$ cat config.mk
export PLATFORM = asap7
export DESIGN_NAME = vga_avn_mux_n
export DESIGN_NICKNAME = d
export VERILOG_FILES = /design/src/rtl/vga_avn_pkg.sv /design/src/rtl/vga_avn_tag_fifo.sv /design/src/rtl/vga_avn_mux_n.sv
export SDC_FILE = /design/constraint.sdc
export NUM_CORES = 1
export LEC_CHECK = 0
export ABC_AREA = 1
export ABC_CLOCK_PERIOD_IN_PS = 738
export BUFFER_PORTS_ARGS = -buffer_cell BUFx2_ASAP7_75t_R
export CORE_ASPECT_RATIO = 0.5
export CORE_MARGIN = 2.5
export CORE_UTILIZATION = 49
export CORNER = TC
export DETAILED_ROUTE_END_ITERATION = 10
export PLACE_DENSITY = 0.84
export REMOVE_ABC_BUFFERS = 1
export SLEW_MARGIN = 10
export SYNTH_ARGS = -nofsm -noshare
export SYNTH_HDL_FRONTEND = slang
export SYNTH_SLANG_ARGS = --single-unit
$ cat constraint.sdc
# times in ps, capacitances in fF
create_clock -name sys_clk -period 738 [get_ports sys_clk]
set_input_delay 73.8 -clock sys_clk [delete_from_list [all_inputs] [get_ports sys_clk]]
set_output_delay 73.8 -clock sys_clk [all_outputs]
set_load 10 [all_outputs]
$ cat src/rtl/vga_avn_pkg.sv
// Shared arbitration constants and the rotating priority pick used by the
// N-port vram multiplexer.
package vga_avn_pkg;

    typedef enum int unsigned {
        ARB_FIXED = 0,
        ARB_RR    = 1
    } arb_mode_e;

    localparam int unsigned MAX_PORT = 8;

    typedef struct packed {
        logic       found;
        logic [2:0] idx;
    } pick_t;

    // First set request at or after ptr, wrapping modulo nport. Walking the
    // offsets from ptr is the rotate / priority-encode / unrotate in one pass.
    function automatic pick_t pkg_rr_pick(input logic [MAX_PORT-1:0] req,
                                          input logic [2:0]          ptr,
                                          input int unsigned         nport);
        pick_t       p;
        int unsigned idx;
        p = '0;
        for (int unsigned i = 0; i < MAX_PORT; i++) begin
            idx = int'(ptr) + i;
            if (idx >= nport) idx = idx - nport;
            if (i < nport && !p.found && req[idx[2:0]]) begin
                p.found = 1'b1;
                p.idx   = idx[2:0];
            end
        end
        return p;
    endfunction

endpackage

$ cat src/rtl/vga_avn_tag_fifo.sv
// In-order return tag FIFO: records which port issued each accepted read so
// the matching readdatavalid can be steered back to it.
module vga_avn_tag_fifo
    import vga_avn_pkg::*;
#(
    parameter int W     = 2,
    parameter int DEPTH = 16
) (
    input  logic                       clk,
    input  logic                       rst_n,
    input  logic                       push,
    input  logic [W-1:0]               din,
    input  logic                       pop,
    output logic [W-1:0]               dout,
    output logic                       full,
    output logic                       empty,
    output logic [$clog2(DEPTH):0]     count
);

    localparam int AW = $clog2(DEPTH);

    logic [W-1:0]  mem [DEPTH];
    logic [AW-1:0] wr_ptr;
    logic [AW-1:0] rd_ptr;
    logic [AW:0]   cnt;
    logic          do_push;
    logic          do_pop;

    assign do_push = push & ~full;
    assign do_pop  = pop & ~empty;
    assign full    = (cnt == (AW+1)'(DEPTH));
    assign empty   = (cnt == '0);
    assign count   = cnt;
    assign dout    = mem[rd_ptr];

    // Tag storage; contents need no reset since empty gates every read.
    always_ff @(posedge clk) begin
        if (do_push) mem[wr_ptr] <= din;
    end

    // Pointer and occupancy tracking; push+pop together leaves cnt unchanged.
    always_ff @(posedge clk or negedge rst_n) begin
        if (!rst_n) begin
            wr_ptr <= '0;
            rd_ptr <= '0;
            cnt    <= '0;
        end else begin
            if (do_push) wr_ptr <= wr_ptr + 1'b1;
            if (do_pop)  rd_ptr <= rd_ptr + 1'b1;
            case ({do_push, do_pop})
                2'b10:   cnt <= cnt + 1'b1;
                2'b01:   cnt <= cnt - 1'b1;
                default: cnt <= cnt;
            endcase
        end
    end

endmodule

$ cat src/rtl/vga_avn_mux_n.sv
// N-port Avalon-MM arbiter/multiplexer sharing one vram port. Command and
// read-data paths are combinational; only arbitration state is registered.
module vga_avn_mux_n
    import vga_avn_pkg::*;
#(
    parameter int NPORT        = 4,
    parameter int AVN_AW       = 18,
    parameter int AVN_DW       = 16,
    parameter int PENDING_READ = 16,
    parameter int ARB_MODE     = 1
) (
    input  logic                            sys_clk,
    input  logic                            sys_rst_n,
    input  logic [NPORT-1:0]                port_avn_read,
    input  logic [NPORT-1:0]                port_avn_write,
    input  logic [NPORT*AVN_AW-1:0]         port_avn_address,
    input  logic [NPORT*AVN_DW-1:0]         port_avn_writedata,
    input  logic [NPORT*(AVN_DW/8)-1:0]     port_avn_byteenable,
    output logic [AVN_DW-1:0]               port_avn_readdata,
    output logic [NPORT-1:0]                port_avn_readdatavalid,
    output logic [NPORT-1:0]                port_avn_waitrequest,
    output logic                            out_avn_read,
    output logic                            out_avn_write,
    output logic [AVN_AW-1:0]               out_avn_address,
    output logic [AVN_DW-1:0]               out_avn_writedata,
    output logic [AVN_DW/8-1:0]             out_avn_byteenable,
    input  logic [AVN_DW-1:0]               out_avn_readdata,
    input  logic                            out_avn_readdatavalid,
    input  logic                            out_avn_waitrequest,
    output logic [$clog2(PENDING_READ):0]   pending_cnt,
    output logic                            err_rdv
);

    localparam int TW = $clog2(NPORT);
    localparam int BW = AVN_DW / 8;

    logic [NPORT-1:0]    elig;
    logic [MAX_PORT-1:0] elig_ext;
    logic [2:0]          ptr_ext;
    pick_t               pick;
    logic                lock_vld;
    logic [TW-1:0]       lock_idx;
    logic [TW-1:0]       rr_ptr;
    logic                gnt_vld;
    logic [TW-1:0]       gnt_idx;
    logic                sel_rd;
    logic                sel_wr;
    logic                accept;
    logic                push;
    logic                pop;
    logic                fifo_full;
    logic                fifo_empty;
    logic [TW-1:0]       fifo_head;

    // Eligibility and grant selection; a held lock overrides arbitration.
    always_comb begin
        elig     = '0;
        elig_ext = '0;
        for (int unsigned i = 0; i < NPORT; i++) begin
            elig[i] = port_avn_write[i] | (port_avn_read[i] & ~fifo_full);
        end
        elig_ext[NPORT-1:0] = elig;
        ptr_ext  = (ARB_MODE == int'(ARB_RR)) ? 3'(rr_ptr) : '0;
        pick     = pkg_rr_pick(elig_ext, ptr_ext, NPORT);
        if (lock_vld) begin
            gnt_vld = 1'b1;
            gnt_idx = lock_idx;
        end else begin
            gnt_vld = pick.found;
            gnt_idx = TW'(pick.idx);
        end
    end

    // Downstream command mux. Write wins over read on the same port; a locked
    // read is held off while the tag FIFO is full so no tag is ever dropped.
    always_comb begin
        sel_wr             = port_avn_write[gnt_idx];
        sel_rd             = port_avn_read[gnt_idx] & ~port_avn_write[gnt_idx] & ~fifo_full;
        out_avn_write      = sys_rst_n & gnt_vld & sel_wr;
        out_avn_read       = sys_rst_n & gnt_vld & sel_rd;
        out_avn_address    = port_avn_address[int'(gnt_idx)*AVN_AW +: AVN_AW];
        out_avn_writedata  = port_avn_writedata[int'(gnt_idx)*AVN_DW +: AVN_DW];
        out_avn_byteenable = port_avn_byteenable[int'(gnt_idx)*BW +: BW];
        accept             = (out_avn_read | out_avn_write) & ~out_avn_waitrequest;
        push               = accept & out_avn_read;
        pop                = out_avn_readdatavalid & ~fifo_empty;
    end

    // Per-port stall and return steering; data is broadcast.
    always_comb begin
        port_avn_waitrequest   = '1;
        port_avn_readdatavalid = '0;
        if (out_avn_read | out_avn_write) port_avn_waitrequest[gnt_idx] = out_avn_waitrequest;
        if (pop) port_avn_readdatavalid[fifo_head] = 1'b1;
        port_avn_readdata = out_avn_readdata;
    end

    // Lock across waitrequest, round-robin pointer and sticky return error.
    always_ff @(posedge sys_clk or negedge sys_rst_n) begin
        if (!sys_rst_n) begin
            lock_vld <= 1'b0;
            lock_idx <= '0;
            rr_ptr   <= '0;
            err_rdv  <= 1'b0;
        end else begin
            if (accept) begin
                lock_vld <= 1'b0;
            end else if (out_avn_read | out_avn_write) begin
                lock_vld <= 1'b1;
                lock_idx <= gnt_idx;
            end
            if (accept && ARB_MODE == int'(ARB_RR)) begin
                rr_ptr <= (gnt_idx == TW'(NPORT-1)) ? '0 : gnt_idx + 1'b1;
            end
            if (out_avn_readdatavalid && fifo_empty) err_rdv <= 1'b1;
        end
    end

    vga_avn_tag_fifo #(
        .W     (TW),
        .DEPTH (PENDING_READ)
    ) u_tag_fifo (
        .clk   (sys_clk),
        .rst_n (sys_rst_n),
        .push  (push),
        .din   (gnt_idx),
        .pop   (pop),
        .dout  (fifo_head),
        .full  (fifo_full),
        .empty (fifo_empty),
        .count (pending_cnt)
    );

endmodule
==> results of run 1 <==
[registers in the layout, summed over array words and instances (netlist names)]
register,flops
rr_ptr,2
lock_vld,1
u_tag_fifo.count,5
u_tag_fifo.rd_ptr,4
u_tag_fifo.mem,32
err_rdv,1
lock_idx,2
u_tag_fifo.wr_ptr,4
[through the flow]
step                std cells  instance area, sq um   util  hold WS, ps  worst slack, ps
global route              767                  78.6  0.653         20.9             4.35
finish                    767                  78.6  0.653         18.5             27.8
global placement          759                  77.2  0.641         60.0              101
CTS                       767                  78.6  0.653         21.4             35.3
detailed placement        759                  77.2  0.641         61.2             83.6
floorplan                 493                  60.2      -         52.6             29.3
[cells by family (layout without fill, tap and decap cells)]
kind of cell             after synthesis  in the layout  share of synthesized area
AND/OR/NAND/NOR                      162            162                      0.256
adder cells (fa/ha/maj)                2              2                    0.00652
other                                  1             19                   0.000698
flip-flops                            51             51                      0.264
buffers and inverters                100            277                     0.0936
AO/OA/AOI/OAI                        191            191                      0.356
XOR/XNOR                               9              9                     0.0231
[area by class of cell]
class,instances,share of cell area
multi-input cells,364,0.511
flip-flops and latches,51,0.210
repair buffers,210,0.195
inverters,59,0.0336
well taps,56,0.0208
clock buffers,7,0.0176
tie cells,19,0.0106
clock inverters,1,0.000927
[routing by layer]
layer / share of wire / vias to the layer above
M6: 0.0054 / 6
M1: - / 2187
M3: 0.37 / 539
M5: 0.11 / 26
M2: 0.28 / 3053
M4: 0.23 / 136
M7: 0 / -
[worst paths after layout]
kind                                  startpoint                    end  slack, ps  cells past startpoint
max in group asynchronous              sys_rst_n   u_tag_fifo.wr_ptr[3]        693                      1
setup reg to reg                       rr_ptr[0]    u_tag_fifo.count[3]         78                     21
min in group sys_clk       out_avn_readdatavalid                err_rdv         31                      2
hold / removal                         sys_rst_n                err_rdv         19                      1
hold reg to reg              u_tag_fifo.count[1]    u_tag_fifo.count[1]         60                      1
setup / recovery                       rr_ptr[0]  out_avn_writedata[13]         28                     11
[synthesized netlist by cell type]
library cell  instances
NAND3x1               2
OR3x1                11
OA21x2               11
INVx2                 4
AOI221x1              1
AND2x2               12
FAx1                  2
AOI21x1              22
BUFx2                37
NAND3x2               1
DFFASRHQNx1          19
AO22x1               36
AO221x1              38
AND4x1                4
OR2x2                 1
AO21x1               56
NOR3x2                1
NAND2x2               3
DFFHQNx1             32
NOR3x1                2
OAI21x1              24
TIEHIx1               1
OA221x2               1
BUFx6f                3
NAND2x1              57
OR4x1                22
XOR2x2                9
OA211x2               2
NOR2x1               36
BUFx3                 1
INVx1                55
NOR2x2               10
==> qor.yml, run 1 <==
postSynthAreaPerCell_sq_um: 0.121
critPathArrivalTime_ps: 636
place.gp.congestion: 0.611
nFillCells: 586
busiest_layer: "M2"
synth-seq-area-share: 0.264
synth_cell_types: 32
grt_pass1_vias: 5573
dieWidth_um: 21.0
netlist.area_leader.share: 0.149
syn_area_sq_um: 62.6
critPathMaxStageDelay_ps: 114
die_h_um: 13.0
ys_seq_elements: 51
multi_input_area_sq_um: 40.2
dieArea_sq_um: 273
postRouteAntennaNets: 0
cp_slowest_cell: "NOR2x1"
wl_m4_um: 518
max-slew-margin-rel: 0.337
timing.critical_path.from_type: "flip-flop"
cp.required_ps: 664
grt_util_m3: 0.152
h-tree-depth: 2
grt_overflow_total: 0
core_area_sq_um: 120
critPathKind: "reg2out"
grt_max_degree: 39
register_area_sq_um: 16.5
fmax_mhz: 1410
status: "complete, no violations"
worstHoldPathType: "in2async"
rsz0062_at_grt: "false"
gr-usage-m4: 0.101
track_usage: 0.0955
post-route-period-util: 0.962
ioPinCount: 240
start_util: 0.520
setup_viol: 0
wl_um: 2220
worstMarginPinSlew_ps: 212
synth_area_leader_cell: "DFFHQNx1"
postSynthCellCount: 516
crit_chain: "INVx2 > OAI21x1 > AOI21x1 > NOR2x2 > NAND3x1 > AOI21x1 > AOI21x1 > NOR2x1 > AO22x1 > AO221x1 > BUFx2"
drc: 0
hold_viol_final: 0
drive_gt1_frac: 0.384
drv_slew: 0
dr.first_iter.drc_count: 222
wl_m3_um: 819
use_m2: 0.165
finClkSkew_ps: 4.02
critical_path.max_fanout: 37
yosys-top-cells-area: "DFFHQNx1 (15%), DFFASRHQNx1 (12%), AO221x1 (8.8%)"
numPortBuffers: 207
wl_m2_um: 618
critPathTopFamily: "compound AO/OA/AOI/OAI gates"
cts_tree: "built"
synth_warnings: 1
cts_made_buffers: 5
clock-sinks: 51
cts.clk_slew.worst_paths_ps: 30
area_delta_synth_final_pct: 25.6
wire_per_inst_um: 2.89
setup_tns_ps: 0
first_pass_iters: 4
layout.nets: 884
cts_setup_buffers: 0
layout.cells.most_common_list: "BUFx2 (207), NAND2x1 (57), AO21x1 (56), INVx1 (55), AO221x1 (38)"
clk_latency_ps: 60
cp_num_buf_inv: 2
max-cap-violations: 0
cts_root_buf: "BUFx4"
cpMostUsedCell: "AOI21x1"
vias: 5947
hold_buffers: 0
rows: 28
hpwl_um: 1890
cts_resized: 0
via_per_inst: 7.75
antenna-diode-count: 0
layout_commonest_cell: "BUFx2"
grt_pass1_wl_um: 3200
cp-end-kind: "output pin"
period_needed_ps: 710
clockBufferDepth: 2
Power of run 1 is not shown: default switching activity piles up to over one toggle a cycle in this logic, so the estimate is an artifact.
==> inputs of run 2 (changes only) <==
--- a/config.mk
+++ b/config.mk
@@ -13,7 +13,7 @@
 export CORE_UTILIZATION = 49
 export CORNER = TC
 export DETAILED_ROUTE_END_ITERATION = 10
-export PLACE_DENSITY = 0.84
+export PLACE_DENSITY = 0.87
 export REMOVE_ABC_BUFFERS = 1
 export SLEW_MARGIN = 10
 export SYNTH_ARGS = -nofsm -noshare
==> run 2 against run 1 <==
  * Register-to-register slack hardly changed
  * Maximum frequency is 0.83% higher
  * First-iteration DRC count is 18% lower
  * Die area stayed put
  * Clock skew is 0.47 ps higher
  * Count of clock-buffer cells in the layout stayed put
  * Global-route usage is 0.31 points lower
  * Critical path type unchanged
  * Largest cell class unchanged
==> qor.yml, run 2 (synthesized netlist as in run 1, its figures left out) <==
status: "complete, no violations"  # unchanged
critPathKind: "reg2out"  # unchanged
cp.required_ps: 664  # about the same
drc: 0  # unchanged
top_register: "u_tag_fifo.mem"  # unchanged
fmax_mhz: 1420  # was 1410 MHz
layout.cells.most_common_list: "BUFx2 (207), NAND2x1 (57), INVx1 (56), AO21x1 (56), AO221x1 (38)"  # was BUFx2 (207), NAND2x1 (57), AO21x1 (56), INVx1 (55), AO221x1 (38)
cts.clk_slew.worst_paths_ps: 28  # was 30 ps
cts_resized: 0  # unchanged
worstHoldPathType: "in2async"  # unchanged
layout_commonest_cell: "BUFx2"  # unchanged
ioPinCount: 240  # unchanged
dieWidth_um: 21.0  # unchanged
core_area_sq_um: 120  # unchanged
setup_viol: 0  # unchanged
drv_slew: 0  # unchanged
wl_um: 2160  # was 2220 um
cp-end-kind: "output pin"  # unchanged
antenna-diode-count: 0  # unchanged
layout.nets: 884  # unchanged
via_per_inst: 7.63  # was 7.75
cts_setup_buffers: 0  # unchanged
die_h_um: 13.0  # unchanged
grt_max_degree: 39  # unchanged
max-cap-violations: 0  # unchanged
start_util: 0.520  # unchanged
numPortBuffers: 207  # unchanged
vias: 5850  # was 5947
cts_tree: "built"  # unchanged
dieArea_sq_um: 273  # unchanged
clk_latency_ps: 59  # was 60 ps
timing.critical_path.from_type: "flip-flop"  # unchanged
hold_buffers: 0  # unchanged
critPathArrivalTime_ps: 631  # was 636 ps
max-slew-margin-rel: 0.342  # was 0.337
drive_gt1_frac: 0.383  # was 0.384
setup_tns_ps: 0  # unchanged
worstMarginPinSlew_ps: 211  # was 212 ps
hpwl_um: 1840  # was 1890 um
cts_root_buf: "BUFx4"  # unchanged
clock-sinks: 51  # unchanged
track_usage: 0.0924  # was 0.0955
hold_viol_final: 0  # unchanged
post-route-period-util: 0.954  # was 0.962
place.gp.congestion: 0.622  # was 0.611
largest_register_ffs: 32  # unchanged
reg2reg_depth: 21  # unchanged
first_pass_iters: 4  # unchanged
period_needed_ps: 704  # was 710 ps
finClkSkew_ps: 4.49  # was 4.02 ps
postRouteAntennaNets: 0  # unchanged
wire_per_inst_um: 2.81  # was 2.89 um
grt_pass1_wl_um: 3130  # was 3200 um
rows: 28  # unchanged
h-tree-depth: 2  # unchanged
area_delta_synth_final_pct: 24.6  # was 25.6%
grt_overflow_total: 0  # unchanged
grt_pass1_vias: 5510  # was 5573
holdWs_ps: 20.1  # was 18.5 ps
dr.first_iter.drc_count: 183  # was 222
clockBufferDepth: 2  # unchanged
cts_made_buffers: 5  # unchanged
critical_path.max_fanout: 37  # unchanged
rsz0062_at_grt: "false"  # unchanged
[run 2: cell count changes in the layout (fill, tap and decap cells not counted)]
| cell | delta |
|---|---|
| BUFx10 | +1 |
| BUFx24 | -2 |
| BUFx4 | +1 |
| INVx1 | +1 |
| INVx3 | -1 |
[run 2: metrics by stage]
step                       util  setup slack (ps)  cells  area (sq um)
after floorplan               -              29.3    493          60.2
after global placement    0.641               102    759          77.2
after detailed placement  0.641              83.4    759          77.2
after CTS                 0.648              37.6    767          78.0
after global routing      0.648              7.22    767          78.0
final                     0.648              33.7    767          78.0
[run 2: worst max-delay path, cell delays in order (launching register included)]
cell         delay (ps)
DFFASRHQNx1         105
INVx2                43
OAI21x1              24
AOI21x1              29
NOR2x2               25
NAND3x1              21
AOI21x1              13
AOI21x1              61
NOR2x1              112
AO22x1               54
AO221x1              32
BUFx2                37
[run 2: final timing paths]
kind	to	startpoint	slack, ps
worst max-delay path	out_avn_address[1]	rr_ptr[0]	34
worst min-delay path	u_tag_fifo.count[3]	sys_rst_n	20
worst max register to register	u_tag_fifo.count[3]	rr_ptr[0]	79
worst min register to register	u_tag_fifo.count[1]	u_tag_fifo.count[1]	61
max in group asynchronous	u_tag_fifo.wr_ptr[1]	sys_rst_n	692
min in group sys_clk	err_rdv	out_avn_readdatavalid	33
[run 2: routing by layer]
| metal | global-route usage | routed length (um) |
|---|---|---|
| M2 | 0.162 | 588 |
| M3 | 0.146 | 782 |
| M4 | 0.0938 | 522 |
| M5 | 0.0595 | 255 |
| M6 | 0.00512 | 10 |
| M7 | 0 | 0 |
[run 2: layout make-up]
type                            instances  area [sq um]
Clock inverter                          1        0.0437
Sequential cell                        51          16.5
Timing Repair Buffer                  210          15.4
Tie cell                               19         0.831
Multi-Input combinational cell        364          40.2
Fill cell                             640          42.4
Clock buffer                            7         0.816
Tap cell                               56          1.63
Inverter                               59          2.64
Power of run 2 is left out for the same reason.
==> inputs of run 3 (changes only) <==
--- a/config.mk
+++ b/config.mk
@@ -7,7 +7,7 @@
 export LEC_CHECK = 0
 export ABC_AREA = 1
 export ABC_CLOCK_PERIOD_IN_PS = 738
-export BUFFER_PORTS_ARGS = -buffer_cell BUFx2_ASAP7_75t_R
+export BUFFER_PORTS_ARGS = -buffer_cell BUFx4_ASAP7_75t_R
 export CORE_ASPECT_RATIO = 0.5
 export CORE_MARGIN = 2.5
 export CORE_UTILIZATION = 49
==> run 3 against run 2 <==
  * Core utilization rose by 5.0 points
  * Critical path depth up 2
  * Routed wire length rose by 5.5%
  * Clock skew is 0.83 ps lower
  * Global-route usage rose by 0.49 points
  * Worst setup slack improved by 4.9 ps
  * Count of clock-buffer cells in the layout shrank 1
  * Cell count unchanged
  * Sequential share of layout area down 1.5 points
==> qor.yml, run 3 (synthesized netlist as in run 1, its figures left out) <==
dieArea_sq_um: 273  # unchanged
hold_viol_final: 0  # unchanged
cts_made_buffers: 5  # unchanged
hpwl_um: 1950  # was 1840 um
h-tree-depth: 2  # unchanged
fmax_mhz: 1430  # was 1420 MHz
dr.first_iter.drc_count: 153  # was 183
grt_max_degree: 39  # unchanged
drv_slew: 0  # unchanged
cp-end-kind: "output pin"  # unchanged
via_per_inst: 7.68  # was 7.63
clk_latency_ps: 58  # was 59 ps
grt_pass1_vias: 5533  # was 5510
first_pass_iters: 6  # was 4
start_util: 0.520  # unchanged
cts_setup_buffers: 0  # unchanged
dieWidth_um: 21.0  # unchanged
wl_um: 2280  # was 2160 um
track_usage: 0.0973  # was 0.0924
cts_root_buf: "BUFx4"  # unchanged
setup_viol: 0  # unchanged
vias: 5889  # was 5850
cts_resized: 0  # unchanged
drive_gt1_frac: 0.385  # was 0.383
grt_pass1_wl_um: 3260  # was 3130 um
setup_tns_ps: 0  # unchanged
top_register: "u_tag_fifo.mem"  # unchanged
cp.required_ps: 664  # about the same
status: "complete, no violations"  # unchanged
place.gp.congestion: 0.621  # was 0.622
core_area_sq_um: 120  # unchanged
worst_slack_ps: 38.6  # was 33.7 ps
critPathArrivalTime_ps: 626  # was 631 ps
die_h_um: 13.0  # unchanged
wire_per_inst_um: 2.97  # was 2.81 um
post-route-period-util: 0.948  # was 0.954
area_delta_synth_final_pct: 34.1  # was 24.6%
numPortBuffers: 207  # unchanged
finClkSkew_ps: 3.66  # was 4.49 ps
ioPinCount: 240  # unchanged
layout_commonest_cell: "BUFx4"  # was BUFx2
worstReg2RegStart: "rr_ptr[0]"  # unchanged
drc: 0  # unchanged
max-slew-margin-rel: 0.330  # was 0.342
period_needed_ps: 699  # was 704 ps
worstMarginPinSlew_ps: 214  # was 211 ps
clockBufferDepth: 2  # unchanged
max-cap-violations: 0  # unchanged
rows: 28  # unchanged
cts_tree: "built"  # unchanged
place_ws_ps: 78.3  # was 83.4 ps
critical_path.max_fanout: 38  # was 37
largest_register_ffs: 32  # unchanged
rsz0062_at_grt: "false"  # unchanged
antenna-diode-count: 0  # unchanged
grt_overflow_total: 0  # unchanged
worstHoldPathType: "in2async"  # unchanged
clock-sinks: 51  # unchanged
cts.clk_slew.worst_paths_ps: 28  # about the same
layout.nets: 884  # unchanged
layout.cells.most_common_list: "BUFx4 (212), NAND2x1 (57), AO21x1 (56), INVx1 (55), AO221x1 (38)"  # was BUFx2 (207), NAND2x1 (57), INVx1 (56), AO21x1 (56), AO221x1 (38)
postRouteAntennaNets: 0  # unchanged
hold_buffers: 0  # unchanged
startpoint: "rr_ptr[0]"  # unchanged
critPathKind: "reg2out"  # unchanged
timing.critical_path.from_type: "flip-flop"  # unchanged
==> run 3: changes by cell type in the layout (fill, tap and decap cells not counted) <==
cell	before	now
BUFx2	207	1
NOR2x2	10	11
INVx3	0	2
INVx1	56	55
BUFx10	1	0
BUFx4	6	212
NOR2x1	36	35
==> run 3: stage by stage <==
step / utilization / cell area, sq um / std cells / hold slack (ps)
finish: 0.697 / 84.0 / 767 / 16.3
detailed placement: 0.691 / 83.2 / 759 / 62.2
global route: 0.697 / 84.0 / 767 / 15.5
global placement: 0.691 / 83.2 / 759 / 60.6
CTS: 0.697 / 83.9 / 767 / 16.5
floorplan: - / 60.2 / 493 / 52.6
==> run 3: cell type report <==
| type | count | area [sq um] |
|---|---|---|
| Sequential cell | 51 | 16.5 |
| Fill cell | 611 | 36.4 |
| Tie cell | 19 | 0.831 |
| Inverter | 59 | 2.64 |
| Multi-Input combinational cell | 364 | 40.2 |
| Timing Repair Buffer | 210 | 21.4 |
| Tap cell | 56 | 1.63 |
| Clock inverter | 2 | 0.146 |
| Clock buffer | 6 | 0.583 |
==> run 3: worst max-delay path, stage by stage (launching register included) <==
cell	delay [ps]
DFFASRHQNx1	105
XOR2x2	52
INVx1	16
AOI21x1	23
NOR2x2	22
INVx2	16
AOI21x1	13
NAND2x1	19
INVx1	13
OAI21x1	43
NOR2x1	103
AO22x1	59
AO221x1	31
BUFx4	36
==> run 3: path summary, 6_finish.rpt <==
kind	end	slack (ps)	cells after the start
min in group sys_clk	err_rdv	40	2
setup reg to reg	u_tag_fifo.count[3]	74	23
max in group asynchronous	u_tag_fifo.wr_ptr[0]	701	1
setup / recovery	out_avn_writedata[3]	39	13
hold / removal	u_tag_fifo.count[3]	16	1
hold reg to reg	u_tag_fifo.count[1]	61	1
==> run 3: layer usage <==
metal / vias up / global-route usage / routed length (um)
M1: 2187 / - / -
M5: 28 / 0.0578 / 246
M6: 0 / 0.00801 / 16
M7: - / 0 / 0
M4: 138 / 0.0998 / 526
M2: 3011 / 0.175 / 657
M3: 525 / 0.152 / 830
Power of run 3 is left out for the same reason.
